$ cat src/rtl/i2s_output.sv
// I2S transmitter: sample FIFO feeding a 32-slot I2S frame.
// One 16-bit sample is popped per frame and sent on both left and right
// channels. BCLK is derived from i_Clock by a half-period divider; LRCLK and
// SDATA change only on BCLK falling events.
module i2s_output #(
    parameter int CLKS_PER_BCLK_HALF = 4,
    parameter int FIFO_DEPTH         = 8
) (
    input  logic                          i_Clock,
    input  logic                          i_Reset,
    input  logic                          i_SampleReady,
    input  logic signed [15:0]            i_Sample,
    output logic                          o_BCLK,
    output logic                          o_LRCLK,
    output logic                          o_SDATA,
    output logic [$clog2(FIFO_DEPTH):0]   o_FifoLevel,
    output logic                          o_Overflow,
    output logic                          o_Underrun
);

    localparam int              PTR_W    = $clog2(FIFO_DEPTH);
    localparam logic [7:0]      DIV_LAST = 8'(CLKS_PER_BCLK_HALF - 1);
    localparam logic [PTR_W:0]  LVL_FULL = (PTR_W + 1)'(FIFO_DEPTH);

    // Divider and bit clock
    logic [7:0]       div_q, div_d;
    logic             bclk_q, bclk_d;

    // Frame state
    logic [4:0]       slot_q, slot_d;
    logic [15:0]      word_q, word_d;
    logic             lrclk_q, lrclk_d;
    logic             sdata_q, sdata_d;

    // FIFO state
    logic [15:0]      mem_q [FIFO_DEPTH];
    logic [PTR_W-1:0] rd_ptr_q, rd_ptr_d;
    logic [PTR_W-1:0] wr_ptr_q, wr_ptr_d;
    logic [PTR_W:0]   level_q, level_d;
    logic             overflow_q, overflow_d;
    logic             underrun_q, underrun_d;

    // Decoded events
    logic             div_tc;
    logic             fall_evt;
    logic             pop_req;
    logic             fifo_empty;
    logic             fifo_full;
    logic             do_pop;
    logic             do_push;
    logic [4:0]       slot_m1;
    logic [3:0]       bit_idx;

    // Next-state logic for divider, slot counter, FIFO and serializer
    always_comb begin
        div_tc     = (div_q == DIV_LAST);
        div_d      = div_tc ? 8'd0 : div_q + 8'd1;
        bclk_d     = div_tc ? ~bclk_q : bclk_q;

        // A falling event is the terminal count while BCLK is high.
        fall_evt   = div_tc && bclk_q;
        slot_d     = fall_evt ? slot_q + 5'd1 : slot_q;

        // The slot 0 -> 1 transition starts a new frame and fetches a sample.
        pop_req    = fall_evt && (slot_q == 5'd0);
        fifo_empty = (level_q == '0);
        fifo_full  = (level_q == LVL_FULL);
        do_pop     = pop_req && !fifo_empty;
        underrun_d = pop_req && fifo_empty;

        // A pop in the same cycle frees the slot, so a full FIFO still accepts.
        do_push    = i_SampleReady && (!fifo_full || do_pop);
        overflow_d = i_SampleReady && fifo_full && !do_pop;

        word_d     = word_q;
        if (pop_req) begin
            word_d = fifo_empty ? 16'h0000 : mem_q[rd_ptr_q];
        end

        // Slot s carries bit 15-((s-1) mod 16); 15-x is ~x in four bits.
        slot_m1    = slot_d - 5'd1;
        bit_idx    = ~slot_m1[3:0];
        sdata_d    = fall_evt ? word_d[bit_idx] : sdata_q;
        lrclk_d    = slot_d[4];

        rd_ptr_d   = do_pop  ? rd_ptr_q + 1'b1 : rd_ptr_q;
        wr_ptr_d   = do_push ? wr_ptr_q + 1'b1 : wr_ptr_q;

        level_d    = level_q;
        unique case ({do_push, do_pop})
            2'b10:   level_d = level_q + 1'b1;
            2'b01:   level_d = level_q - 1'b1;
            default: level_d = level_q;
        endcase
    end

    // State registers with synchronous reset
    always_ff @(posedge i_Clock) begin
        if (i_Reset) begin
            div_q      <= '0;
            bclk_q     <= 1'b0;
            slot_q     <= '0;
            word_q     <= '0;
            lrclk_q    <= 1'b0;
            sdata_q    <= 1'b0;
            rd_ptr_q   <= '0;
            wr_ptr_q   <= '0;
            level_q    <= '0;
            overflow_q <= 1'b0;
            underrun_q <= 1'b0;
        end else begin
            div_q      <= div_d;
            bclk_q     <= bclk_d;
            slot_q     <= slot_d;
            word_q     <= word_d;
            lrclk_q    <= lrclk_d;
            sdata_q    <= sdata_d;
            rd_ptr_q   <= rd_ptr_d;
            wr_ptr_q   <= wr_ptr_d;
            level_q    <= level_d;
            overflow_q <= overflow_d;
            underrun_q <= underrun_d;
        end
    end

    // FIFO storage write port; contents need no reset since pointers do
    always_ff @(posedge i_Clock) begin
        if (do_push && !i_Reset) begin
            mem_q[wr_ptr_q] <= i_Sample;
        end
    end

    assign o_BCLK      = bclk_q;
    assign o_LRCLK     = lrclk_q;
    assign o_SDATA     = sdata_q;
    assign o_FifoLevel = level_q;
    assign o_Overflow  = overflow_q;
    assign o_Underrun  = underrun_q;

endmodule
$ cat config.mk
export PLATFORM = ihp-sg13g2
export DESIGN_NAME = i2s_output
export DESIGN_NICKNAME = d
export VERILOG_FILES = /design/src/rtl/i2s_output.sv
export SDC_FILE = /design/constraint.sdc
export NUM_CORES = 1
export LEC_CHECK = 0
export BUFFER_PORTS_ARGS = -buffer_cell sg13g2_buf_2
export CAP_MARGIN = 15
export CORE_MARGIN = 24
export CORE_UTILIZATION = 29
export DETAILED_ROUTE_END_ITERATION = 6
export GPL_ROUTABILITY_DRIVEN = 0
export REMOVE_ABC_BUFFERS = 1
export SYNTH_ARGS = -nofsm -noshare
export SYNTH_HDL_FRONTEND = slang
export SYNTH_SLANG_ARGS = --single-unit
$ cat constraint.sdc
create_clock -name i_Clock -period 1.9 [get_ports i_Clock]
set_input_delay 0.19 -clock i_Clock [delete_from_list [all_inputs] [get_ports i_Clock]]
set_output_delay 0.19 -clock i_Clock [all_outputs]
set_load 0.005 [all_outputs]
==> summary.md, run 1 <==
| Metric | Value |
|---|---|
| Status | finished, violations left |
| Failing checks | max-fanout violations |
| Power Density | 562 nW/um^2 |
| Port bufs | 27 |
| XOR/XNOR Fraction of Synth Area | between 1.5 and 2% |
| Worst path most repeated cell | buf_1 |
| Nets | around 910 |
| Synth-to-layout area growth | 19.6% |
| Via count | 5117 |
| Main flop type after synthesis | dfrbpq_1 |
| Most frequent cell after synthesis | dfrbpq_1 |
| Iteration-0 DRC Markers | 234 |
| Buf+Inv Stages, Crit Path | 3 |
| Mapped cell area | 15200 um^2 |
| Max-fanout violation count | 1 |
| Wire length on Metal4 | 241 um |
| Hold WS | 0.0708 ns |
| Mapped Avg Cell Area | 23.8 um^2 |
| Yosys warns | 1 |
| Seq/Total Area, Yosys | between 50 and 60% |
| Worst Tran Pin Value | 0.273 ns |
| First-pass GRT wire length | 39300 um |
| Req. time, crit path | 2.16 ns |
| Clk Latency, worst-skew pair | 0.38 ns |
| Top cell type's share of synthesized area | 56.1% |
| Cell area after layout | 18200 um^2 |
| # IOs | 28 |
| Max-slew violations | 0 |
| Via-to-Cell Ratio | 5.66 |
| Critical Path Max Stage Delay | between 0.2 and 0.25 ns |
| Worst-path clk slew | 0.03 ns |
| Logic pwr share | 6.6% |
| CP cell instances | nor4_2 -> and4_1 -> buf_1 -> buf_1 -> buf_1 -> nand2_1 -> o21ai_1 -> nor4_1 -> nor4_1 -> o21ai_1 -> nand3_1 |
| DR DRC count | 0 |
| Metal3 WL | 12200 um |
| Initial antenna violation count | 0 |
| Largest net degree at the start of global routing | 17 |
| Setup crit end kind | flip-flop |
| DRT antenna net count | 0 |
| Top layer in use | Metal4 |
| FP Rows | 59 |
| Total gr overflow | 0 |
| Max VDD drop | 3590 uV |
| Flop pwr share | between 50% and 60% |
| CP max stage cell | dfrbpq_1 |
| # Taps | 0 |
| Wl on Metal2 | around 13000 um |
| Clk pwr share | 37.0% |
| Share of cells above drive strength 1 | 11.9% |
| Switching Power | approximately 1700 uW |
| Max_slew headroom | 89.1% |
| Max Cap Violations | 0 |
| Number of global-route vias before repair | ~5600 |
| Final HPWL DP | roughly 19000 um |
| Total core area | around 51000 um^2 |
| Die Y | roughly 280 um |
| Total Routing Usage GR | 4.44% |
| Min-delay worst type | primary input to flip-flop |
| Yosys top cell by area | dfrbpq_1 |
| Fmax | between 500 and 600 MHz |
| Setup TNS after final layout | 0 ns |
| Synth Register Bits | 174 |
| Inserted Clock Buffers | 49 |
| DRT Wirelength | roughly 26000 um |
| Leakage Power | 2.16 uW |
| Setup violations, final | 0 |
| Int Power | 8540 uW |
| Max clock buf depth | 3 |
| Die footprint | 76600 um^2 |
| Simple-gate share of the synthesized area | 8.16% |
| Count of cell types in the netlist | 36 |
| Dpl cells | 834 |
| Placed cell area | 16500 um^2 |
| Largest cells by area after synthesis | dfrbpq_1, mux2_1, mux4_1 |
| Critical path class | flip-flop to flip-flop |
| Multiplexer share of the synthesized area | 25.2% |
| Drt first pass iters | 4 |
| Ant diodes | 0 |
| CTS tree | built |
| Commonest cells post-synth | dfrbpq_1, mux2_1, buf_1, nor2_1, mux4_1 |
| Starting Density | a little under 30% |
| Period minus WS final | around 1.8 ns |
| Sw Share | 16.3% |
| Unrepaired setup endpoints after global routing | no |
| Width of the chip | 277 um |
| Hold Violations, Final | 0 |
| Post-Layout Cell Count | 904 |
| Power Total | ~10000 uW |
| Crit path max-delay family | simple AND/OR/NAND/NOR gates |
| Largest family of logic cells by synthesized area | multiplexers |
| Fin crit share | 94.9% |
| Setup Skew | around 0.023 ns |
| CP startpoint kind | flip-flop |
| Clock sinks | approximately 170 |
| Average routed wire per standard cell | between 20 and 30 um |
| Worst-path fanout max | 8 |
| Root Buffer | buf_8 |
| Crit path DAT | slightly above 2 ns |
| Area fraction in compound gates after synthesis | under 10% |
| H-Tree Level Count | 5 |
| Synth Instances | about 640 |
placed cells by master, fill, tap and decap left out, types with 2 or more instances in the layout:
| master | count |
|---|---|
| a21oi_1 | 23 |
| a221oi_1 | 2 |
| a22oi_1 | 11 |
| and2_1 | 5 |
| and3_1 | 2 |
| and4_1 | 2 |
| buf_1 | 45 |
| buf_16 | 16 |
| buf_2 | 42 |
| buf_4 | 8 |
| buf_8 | 34 |
| dfrbpq_1 | 174 |
| inv_1 | 23 |
| mux2_1 | 144 |
| mux4_1 | 32 |
| nand2_1 | 22 |
| nand2b_1 | 9 |
| nand3_1 | 20 |
| nand4_1 | 7 |
| nor2_1 | 43 |
| nor2b_1 | 2 |
| nor3_1 | 6 |
| nor3_2 | 4 |
| nor4_1 | 4 |
| nor4_2 | 2 |
| o21ai_1 | 18 |
| or2_1 | 3 |
| or4_1 | 2 |
| tiehi | 174 |
| xnor2_1 | 10 |
| xor2_1 | 9 |
cell families after synthesis:
logic type	count (synthesis)
mux	176
flops	174
simple gates	137
buf+inv	76
compound gates	55
xor+xnor	19
other cells	1
path summary, 6_finish.rpt:
kind	slack, ns	cells past startpoint	end	start
setup reg to reg	0.1	11	o_SDATA$_SDFFE_PP0P_	div_q[4]$_SDFF_PP0_
hold / removal	0.07	2	mem_q[5][13]$_DFFE_PP_	i_Sample[13]
hold reg to reg	0.28	1	div_q[0]$_SDFF_PP0_	div_q[0]$_SDFF_PP0_
setup / recovery	0.1	11	o_SDATA$_SDFFE_PP0P_	div_q[4]$_SDFF_PP0_
through the flow:
stage                     worst slack [ns]  util [%]
final                               0.0970      35.6
after global routing               0.00388      35.6
after CTS                           0.0304      35.5
after detailed placement            0.0311      32.4
after global placement              0.0586      32.4
after floorplan                     -0.276         -
worst register-to-register path, stage delays in order, from the launching register on:
cell	delay, ns
dfrbpq_1	0.22
nor4_2	0.20
and4_1	0.22
buf_1	0.12
buf_1	0.18
buf_1	0.16
nand2_1	0.13
o21ai_1	0.12
nor4_1	0.07
nor4_1	0.17
o21ai_1	0.08
nand3_1	0.04
cell type report:
type / instances / area, um^2
clock inverters: 14 / 76.2
inverters: 9 / 49.0
fillers: 3149 / 32800
multi-input cells: 387 / 5880
repair buffers: 97 / 864
tie cells: 174 / 1260
clock buffers: 49 / 1500
flip-flops and latches: 174 / 8520
power groups by stage:
stage | Clock, uW | Combinational (uW) | Sequential, uW
finish | 3770 | 670 | 5760
global route | 3970 | 746 | 5800
CTS | 3800 | 675 | 5770
detailed placement | 0 | 666 | 5810
global placement | 0 | 659 | 5800
floorplan | 0 | 517 | 5740
per-layer routing:
metal / vias up / global-route usage (%)
Metal5: - / 0
Metal4: 0 / 0
Metal3: 33 / 7.92
Metal2: 2288 / 10.0
Metal1: 2796 / -
repair_timing:
action                                  4_1_cts  5_1_grt
endpoints found under the setup margin        1       76
pin swaps                                     1        3
hold buffers                                  0        1
resized for setup                             0        1
setup buffers                                 2        4
hold endpoints to repair                      0        4
sequential cells by signal (all words and copies together) (netlist names), 3 cells and up, named ones only:
signal and cells:
slot_q 5, mem_q 128, rd_ptr_q 3, word_q 16, wr_ptr_q 3, o_FifoLevel 4, div_q 8
(Power assumes the default switching activity.)
==> run 2: changes to the inputs <==
--- a/config.mk
+++ b/config.mk
@@ -5,12 +5,16 @@
 export SDC_FILE = /design/constraint.sdc
 export NUM_CORES = 1
 export LEC_CHECK = 0
+export ABC_AREA = 1
 export BUFFER_PORTS_ARGS = -buffer_cell sg13g2_buf_2
 export CAP_MARGIN = 15
+export CELL_PAD_IN_SITES_DETAIL_PLACEMENT = 0
+export CELL_PAD_IN_SITES_GLOBAL_PLACEMENT = 2
 export CORE_MARGIN = 24
 export CORE_UTILIZATION = 29
 export DETAILED_ROUTE_END_ITERATION = 6
 export GPL_ROUTABILITY_DRIVEN = 0
+export PLACE_DENSITY_LB_ADDON = 0.1
 export REMOVE_ABC_BUFFERS = 1
 export SYNTH_ARGS = -nofsm -noshare
 export SYNTH_HDL_FRONTEND = slang
==> constraint.sdc (replaced) <==
create_clock -name i_Clock -period 1.55 [get_ports i_Clock]
set_input_delay 0.155 -clock i_Clock [delete_from_list [all_inputs] [get_ports i_Clock]]
set_output_delay 0.155 -clock i_Clock [all_outputs]
set_load 0.005 [all_outputs]
==> run 2 against run 1 <==
Compared with the run above: the run ends with max-fanout violations, negative setup slack unresolved; via count up 44%; area after synthesis up 5.2%; combinational power up 39%; sequential share of layout area down 7.7 points; worst setup slack worse by 0.11 ns; critical path depth up 4; utilization up 4.7 points; synthesized cell count up 66%; routed wire length up 34%; fmax up 16%; critical path type unchanged; clock skew down 0.018 ns; worst hold slack better by 0.037 ns.
==> summary.md, run 2 <==
| Metric | Value |
|---|---|
| Crit path DAT | 1.81 ns (was 2.06 ns) |
| XOR/XNOR Fraction of Synth Area | 0.727% (was 1.82%) |
| CP startpoint kind | flip-flop (unchanged) |
| Most frequent cells in the layout | nand2_1, tiehi, dfrbpq_1, o21ai_1, inv_1 (was dfrbpq_1, tiehi, mux2_1, buf_1, nor2_1) |
| Critical path class | flip-flop to flip-flop (unchanged) |
| Max reg flops | 128 (unchanged) |
| Yosys top cell by area | dfrbpq_1 (unchanged) |
| Main flop type after synthesis | dfrbpq_1 (unchanged) |
| Total Routing Usage GR | 5.74% (was 4.44%) |
| DRT antenna net count | 0 (unchanged) |
| Synth-to-layout area growth | 36.4% (was 19.6%) |
| Synth Instances | 1059 (was 638) |
| Setup Skew | 0.00515 ns (was 0.0233 ns) |
| Mapped cell area | 16000 um^2 (was 15200 um^2) |
| Max-fanout violation count | 1 (unchanged) |
| Die Y | 283 um (was 277 um) |
| Starting Density | 29.6% (was 29.8%) |
| Share of cells above drive strength 1 | 19.5% (was 11.9%) |
| Drt first pass iters | 4 (unchanged) |
| Via-to-Cell Ratio | 5.12 (was 5.66) |
| Setup crit end kind | flip-flop (unchanged) |
| Buf+Inv Stages, Crit Path | 3 (unchanged) |
| Most frequent cell after synthesis | nand2_1 (was dfrbpq_1) |
| Req. time, crit path | 1.80 ns (was 2.16 ns) |
| Post-Layout Cell Count | 1438 (was 904) |
| Max clock buf depth | 3 (unchanged) |
| Worst path most repeated cell | nor2_2 (was buf_1) |
| Top cell type's share of synthesized area | 53.4% (was 56.1%) |
| Wl on Metal2 | 17800 um (was 13200 um) |
| Max-slew violations | 0 (unchanged) |
| Via count | 7364 (was 5117) |
| Die footprint | 79900 um^2 (was 76600 um^2) |
| Average routed wire per standard cell | 23.9 um (was 28.3 um) |
| Simple-gate share of the synthesized area | 26.5% (was 8.16%) |
| Final HPWL DP | 24900 um (was 18600 um) |
| Commonest non-fill, non-tap cell in the layout | nand2_1 |
| Largest regs | mem_q: 128 flops, word_q: 16 flops, div_q: 8 flops (unchanged) |
| Power Density | 577 nW/um^2 (was 562 nW/um^2) |
| Placed cell area | 18500 um^2 (was 16500 um^2) |
| Leakage Power | 2.14 uW (was 2.16 uW) |
| First-pass GRT wire length | 52800 um (was 39300 um) |
| Width of the chip | 283 um (was 277 um) |
| H-Tree Level Count | 5 (unchanged) |
| Final core area utilization | 40.3% (was 35.6%) |
| Largest family of logic cells by synthesized area | simple AND/OR/NAND/NOR gates (was multiplexers) |
| Initial antenna violation count | 1 (was 0) |
| DRT Wirelength | 34300 um (was 25600 um) |
| Commonest cells post-synth | nand2_1, dfrbpq_1, o21ai_1, inv_1, nor2_1 (was dfrbpq_1, mux2_1, buf_1, nor2_1, mux4_1) |
| Cell area after layout | 21800 um^2 (was 18200 um^2) |
| Seq/Total Area, Yosys | 53.4% (was 56.1%) |
| Wire length on Metal4 | 288 um (was 241 um) |
| Worst Tran Pin Value | 0.237 ns (was 0.273 ns) |
| Iteration-0 DRC Markers | 217 (was 234) |
| Root Buffer | buf_8 (unchanged) |
| Mapped Avg Cell Area | 15.1 um^2 (was 23.8 um^2) |
| CP max stage cell | dfrbpq_2 (was dfrbpq_1) |
| Max Cap Violations | 0 (unchanged) |
| Worst-path clk slew | 0.03 ns (about the same) |
| Yosys warns | 1 (unchanged) |
| CTS tree | built (unchanged) |
| Nets | 1445 (was 911) |
| Metal3 WL | 16300 um (was 12200 um) |
| Total core area | 54000 um^2 (was 51000 um^2) |
| Max VDD drop | 13300 uV (was 3590 uV) |
| DR DRC count | 0 (unchanged) |
| Critical Path Max Stage Delay | 0.18 ns (was 0.22 ns) |
| Total gr overflow | 0 (unchanged) |
| # IOs | 28 (unchanged) |
| Ant diodes | 0 (unchanged) |
| Min-delay worst type | primary input to flip-flop (unchanged) |
| Largest cells by area after synthesis | dfrbpq_1, nand2_1, o21ai_1 (was dfrbpq_1, mux2_1, mux4_1) |
| Setup violations, final | 1 (was 0) |
| Failing checks | max-fanout violations, negative setup slack (was max-fanout violations) |
| Setup TNS after final layout | -0.0106 ns (was 0 ns) |
| Area fraction in compound gates after synthesis | 11.6% (was 3.51%) |
| Status | finished, violations left (unchanged) |
| Port bufs | 27 (unchanged) |
| # Taps | 0 (unchanged) |
| Fmax | 641 MHz (was 555 MHz) |
| Hold Violations, Final | 0 (unchanged) |
| Clk Latency, worst-skew pair | 0.37 ns (was 0.38 ns) |
| CP cell instances | nor2_2 -> nand2_2 -> nor2_2 -> buf_1 -> buf_8 -> nand3_1 -> nand2_2 -> nor2_2 -> buf_1 -> nor2_2 -> nand3_1 -> nand2_1 -> nand3_1 -> nor2b_2 -> nor2b_2 (was nor4_2 -> and4_1 -> buf_1 -> buf_1 -> buf_1 -> nand2_1 -> o21ai_1 -> nor4_1 -> nor4_1 -> o21ai_1 -> nand3_1) |
| Largest net degree at the start of global routing | 17 (unchanged) |
| Crit path max-delay family | simple AND/OR/NAND/NOR gates (unchanged) |
| Unrepaired setup endpoints after global routing | yes (was no) |
| Fin crit share | 101% (was 94.9%) |
| Inserted Clock Buffers | 49 (unchanged) |
| Synth Register Bits | 174 (unchanged) |
| Number of global-route vias before repair | 7821 (was 5642) |
| Period minus WS final | 1.56 ns (was 1.80 ns) |
| Top reg by flops | mem_q (unchanged) |
| Pre-CTS WS | -0.326 ns (was 0.0311 ns) |
| Count of cell types in the netlist | 27 (was 36) |
| Clock sinks | 174 (unchanged) |
| Final WS setup | -0.0106 ns (was 0.0970 ns) |
| Dpl cells | 1341 (was 834) |
| FP Rows | 61 (was 59) |
| Multiplexer share of the synthesized area | 0% (was 25.2%) |
| Worst-path fanout max | 7 (was 8) |
| Max_slew headroom | 90.6% (was 89.1%) |
## run 2: cell count changes after synthesis, sizes merged, moves of 8 or more
| cell | previous run | this run |
|---|---|---|
| a21oi | 23 | 39 |
| a22oi | 11 | 0 |
| inv | 9 | 79 |
| mux2 | 144 | 0 |
| mux4 | 32 | 0 |
| nand2 | 23 | 314 |
| nand2b | 9 | 56 |
| nand3 | 20 | 49 |
| nand3b | 1 | 13 |
| nor2 | 44 | 66 |
| o21ai | 18 | 163 |
| xor2 | 9 | 1 |
## run 2: power breakdown
part           switching (uW)  internal, uW
Clock                    1550          3090
Sequential                184          6800
Combinational             490           439
Total                    2230         10300
## run 2: final cells by class
cell class	count	area, um^2
Multi-Input combinational cell	739	6410
Sequential cell	174	8540
Tie cell	174	1260
Clock inverter	14	76.2
Timing Repair Buffer	209	3540
Fill cell	3466	32200
Clock buffer	49	1500
Inverter	79	450
## run 2: metrics by stage
stage               hold WS (ns)  power, uW
floorplan                  0.208       7560
global placement           0.276       7880
detailed placement         0.274       7890
CTS                       0.0885      12600
global route              0.0965      13100
finish                     0.108      12600
## run 2: metal layers
metal | track usage, % | share of wire (%) | vias to the layer above
Metal5 | 0 | 0 | -
Metal4 | 0 | 0.84 | 0
Metal3 | 10.2 | 47 | 42
Metal2 | 13.0 | 52 | 3213
Metal1 | - | - | 4109
## run 2: repair_timing
item	CTS	global route
hold buffers	1	0
endpoints found under the setup margin	113	141
setup buffers	21	18
hold endpoints to repair	1	0
resized for setup	47	121
pin swaps	8	13
## run 2: tightest hold or removal path: cells and delay by family
family / cells / cell delay [ns]
AOI/OAI and AO/OA: 1 / 0.10
buffers and inverters: 2 / 0.20
## run 2: kinds of logic after synthesis
group	count (synthesis)
compound gates	204
xor+xnor	8
other cells	1
buf+inv	145
simple gates	527
flops	174
## run 2: worst paths after layout
check / startpoint / to / slack (ns) / depth (start not counted)
hold reg to reg: rd_ptr_q[2]$_SDFFE_PP0P_ / rd_ptr_q[2]$_SDFFE_PP0P_ / 0.28 / 1
setup reg to reg: div_q[3]$_SDFF_PP0_ / o_SDATA$_SDFFE_PP0P_ / -0.01 / 15
setup / recovery: div_q[3]$_SDFF_PP0_ / o_SDATA$_SDFFE_PP0P_ / -0.01 / 15
hold / removal: i_Sample[14] / mem_q[2][14]$_DFFE_PP_ / 0.11 / 3
==> run 3: changes to the inputs <==
--- a/config.mk
+++ b/config.mk
@@ -14,6 +14,7 @@
 export CORE_UTILIZATION = 29
 export DETAILED_ROUTE_END_ITERATION = 6
 export GPL_ROUTABILITY_DRIVEN = 0
+export MAX_ROUTING_LAYER = Metal4
 export PLACE_DENSITY_LB_ADDON = 0.1
 export REMOVE_ABC_BUFFERS = 1
 export SYNTH_ARGS = -nofsm -noshare
==> run 3 against run 2 <==
Compared with the run above: the run still ends with max-fanout violations, negative setup slack unresolved; largest cell class unchanged; die area did not move; combinational power rose by 0.9%; cell count up 0.21%; sequential share of layout area fell by 0.12 points; non-clock buffer count up 3; critical endpoint is now mem_q[0][9]$_DFFE_PP_; total power barely moved; highest routed layer unchanged; worst setup slack barely moved; worst hold slack improved by 0.00091 ns.
==> summary.md, run 3 (synthesized netlist as in run 2, its figures left out) <==
| Metric | Value |
|---|---|
| Status | finished, violations left (unchanged) |
| Failing checks | max-fanout violations, negative setup slack (unchanged) |
| Share of cells above drive strength 1 | 19.5% (about the same) |
| Setup Skew | 0.00528 ns (was 0.00515 ns) |
| CP cell instances | nor2_2 -> nand2_2 -> nor2_2 -> nand3_1 -> buf_4 -> nand3_1 -> nand2_2 -> nor2_2 -> buf_1 -> nand4_1 -> buf_2 -> buf_8 -> buf_16 -> o21ai_1 (was nor2_2 -> nand2_2 -> nor2_2 -> buf_1 -> buf_8 -> nand3_1 -> nand2_2 -> nor2_2 -> buf_1 -> nor2_2 -> nand3_1 -> nand2_1 -> nand3_1 -> nor2b_2 -> nor2b_2) |
| Reg area | 8540 um^2 (unchanged) |
| Top reg by flops | mem_q (unchanged) |
| Critical hold path startpoint | i_Sample[14] (unchanged) |
| Total gr overflow | 0 (unchanged) |
| CP startpoint kind | flip-flop (unchanged) |
| DRT antenna net count | 0 (unchanged) |
| Max VDD drop | 13300 uV (about the same) |
| Die Y | 283 um (unchanged) |
| Number of global-route vias before repair | 7905 (was 7821) |
| Period minus WS final | 1.56 ns (about the same) |
| DR DRC count | 0 (unchanged) |
| Iteration-0 DRC Markers | 225 (was 217) |
| Worst-path fanout max | 8 (was 7) |
| Clk Latency, worst-skew pair | 0.37 ns (about the same) |
| FP Rows | 61 (unchanged) |
| Ant diodes | 0 (unchanged) |
| Port bufs | 27 (unchanged) |
| CP max stage cell | dfrbpq_2 (unchanged) |
| Max Cap Violations | 0 (unchanged) |
| Area of the multi-input gates | 6410 um^2 (unchanged) |
| Max_slew headroom | 90.6% (about the same) |
| Critical Path Max Stage Delay | 0.18 ns (about the same) |
| # Taps | 0 (unchanged) |
| Inserted Clock Buffers | 49 (unchanged) |
| Max-fanout violation count | 1 (unchanged) |
| Max clock buf depth | 3 (unchanged) |
| Fillers | 3465 (was 3466) |
| Critical path class | flip-flop to flip-flop (unchanged) |
| Power Density | 575 nW/um^2 (was 577 nW/um^2) |
| Post-Layout Cell Count | 1441 (was 1438) |
| Worst hold path endpoint | mem_q[2][14]$_DFFE_PP_ (unchanged) |
| Initial antenna violation count | 1 (unchanged) |
| DRT Wirelength | 34400 um (was 34300 um) |
| Pre-CTS WS | -0.326 ns (unchanged) |
| Fin crit share | 101% (about the same) |
| H-Tree Level Count | 5 (unchanged) |
| Total core area | 54000 um^2 (unchanged) |
| CTS tree | built (unchanged) |
| First-pass GRT wire length | 52800 um (about the same) |
| Final WS setup | -0.0105 ns (was -0.0106 ns) |
| Width of the chip | 283 um (unchanged) |
| Buf+Inv Stages, Crit Path | 5 (was 3) |
| Total Routing Usage GR | 7.92% (was 5.74%) |
| Worst path most repeated cell | nor2_2 (unchanged) |
| Final HPWL DP | 24900 um (unchanged) |
| # IOs | 28 (unchanged) |
| Req. time, crit path | 1.79 ns (was 1.80 ns) |
| Min-delay worst type | primary input to flip-flop (unchanged) |
| Commonest non-fill, non-tap cell in the layout | nand2_1 (unchanged) |
| Unrepaired setup endpoints after global routing | yes (unchanged) |
| Largest regs | mem_q: 128 flops, word_q: 16 flops, div_q: 8 flops (unchanged) |
| Starting Density | 29.6% (unchanged) |
| Largest net degree at the start of global routing | 17 (unchanged) |
| Worst-case reg-to-reg path depth | 14 (was 15) |
| Die footprint | 79900 um^2 (unchanged) |
| Worst-path clk slew | 0.03 ns (about the same) |
| Via count | 7396 (was 7364) |
| Crit path DAT | 1.80 ns (was 1.81 ns) |
| Clock sinks | 174 (unchanged) |
| Flop2flop setup slack | -0.01 ns (about the same) |
| Dpl cells | 1341 (unchanged) |
| Setup crit end kind | flip-flop (unchanged) |
| Average routed wire per standard cell | 23.8 um (was 23.9 um) |
| Root Buffer | buf_8 (unchanged) |
| Worst Tran Pin Value | 0.236 ns (was 0.237 ns) |
| Setup violations, final | 6 (was 1) |
| Crit Reg-Reg Startpoint | div_q[3]$_SDFF_PP0_ (unchanged) |
| Crit path max-delay family | simple AND/OR/NAND/NOR gates (unchanged) |
| Nets | 1448 (was 1445) |
| Most frequent cells in the layout | nand2_1, tiehi, dfrbpq_1, o21ai_1, inv_1 (unchanged) |
| Hold path depth | 3 (unchanged) |
| Fmax | 641 MHz (about the same) |
| Max-slew violations | 0 (unchanged) |
| Drt first pass iters | 4 (unchanged) |
| Via-to-Cell Ratio | 5.13 (was 5.12) |
| Synth-to-layout area growth | 36.8% (was 36.4%) |
| Hold Violations, Final | 0 (unchanged) |
| R2R Path End | mem_q[0][9]$_DFFE_PP_ (was o_SDATA$_SDFFE_PP0P_) |
| Max reg flops | 128 (unchanged) |
| Leakage Power | 2.14 uW (about the same) |
==> run 3: how the worst max path moves through the flow <==
stage | start | endpoint | slack (ns) | depth (start not counted)
2_1_floorplan | div_q[0]$_SDFF_PP0_ | mem_q[0][0]$_DFFE_PP_ | -0.92 | 10
3_3_place_gp | div_q[7]$_SDFF_PP0_ | flip-flop | -0.34 | 13
3_5_place_dp | div_q[7]$_SDFF_PP0_ | flip-flop | -0.33 | 13
4_1_cts | div_q[0]$_SDFF_PP0_ | mem_q[1][9]$_DFFE_PP_ | -0.07 | 14
5_1_grt | div_q[3]$_SDFF_PP0_ | mem_q[0][9]$_DFFE_PP_ | -0.25 | 14
6_report | div_q[3]$_SDFF_PP0_ | mem_q[0][9]$_DFFE_PP_ | -0.01 | 14
==> run 3: power breakdown <==
group          switching, uW  internal [uW]
logic                    492            445
clock network           1550           3090
registers                183           6800
==> run 3: worst reg2reg max path, stage delays in order (launching register included) <==
cell and delay (ns):
dfrbpq_2 0.18, nor2_2 0.06, nand2_2 0.07, nor2_2 0.08, nand3_1 0.12, buf_4 0.12
nand3_1 0.06, nand2_2 0.07, nor2_2 0.09, buf_1 0.10, nand4_1 0.09, buf_2 0.13
buf_8 0.10, buf_16 0.09, o21ai_1 0.08
==> run 3: what timing repair did <==
action | CTS | global route
cloned | 0 | 0
pin swaps | 8 | 14
hold buffers | 1 | 0
resized for setup | 47 | 123
setup endpoints to repair | 113 | 141
hold endpoints to repair | 1 | 0
setup buffers | 21 | 20
==> run 3: per-layer routing <==
metal	share of wire, %	global-route usage [%]	up-vias	wire length [um]
Metal5	0	-	-	0
Metal4	0.96	0	0	330
Metal3	48	10.2	38	16400
Metal2	51	13.0	3237	17700
Metal1	-	-	4121	-
==> run 3: per-stage QoR <==
step	total power (uW)	cell area [um^2]	TNS (ns)	utilization, %	hold WS [ns]
after global routing	13100	21800	-22.23	40.5	0.0960
after detailed placement	7890	18500	-3.56	34.3	0.274
after CTS	12600	20800	-3.39	38.5	0.0885
final	12600	21800	-0.0323	40.5	0.109
after floorplan	7560	16400	-107.59	-	0.208
after global placement	7880	18500	-3.62	34.3	0.276
==> run 3: layout make-up <==
type | instances | share of cell area [%]
Clock inverter | 14 | 0.349
Clock buffer | 49 | 6.88
Timing Repair Buffer | 212 | 16.5
Sequential cell | 174 | 39.1
Multi-Input combinational cell | 739 | 29.3
Tie cell | 174 | 5.78
Inverter | 79 | 2.06
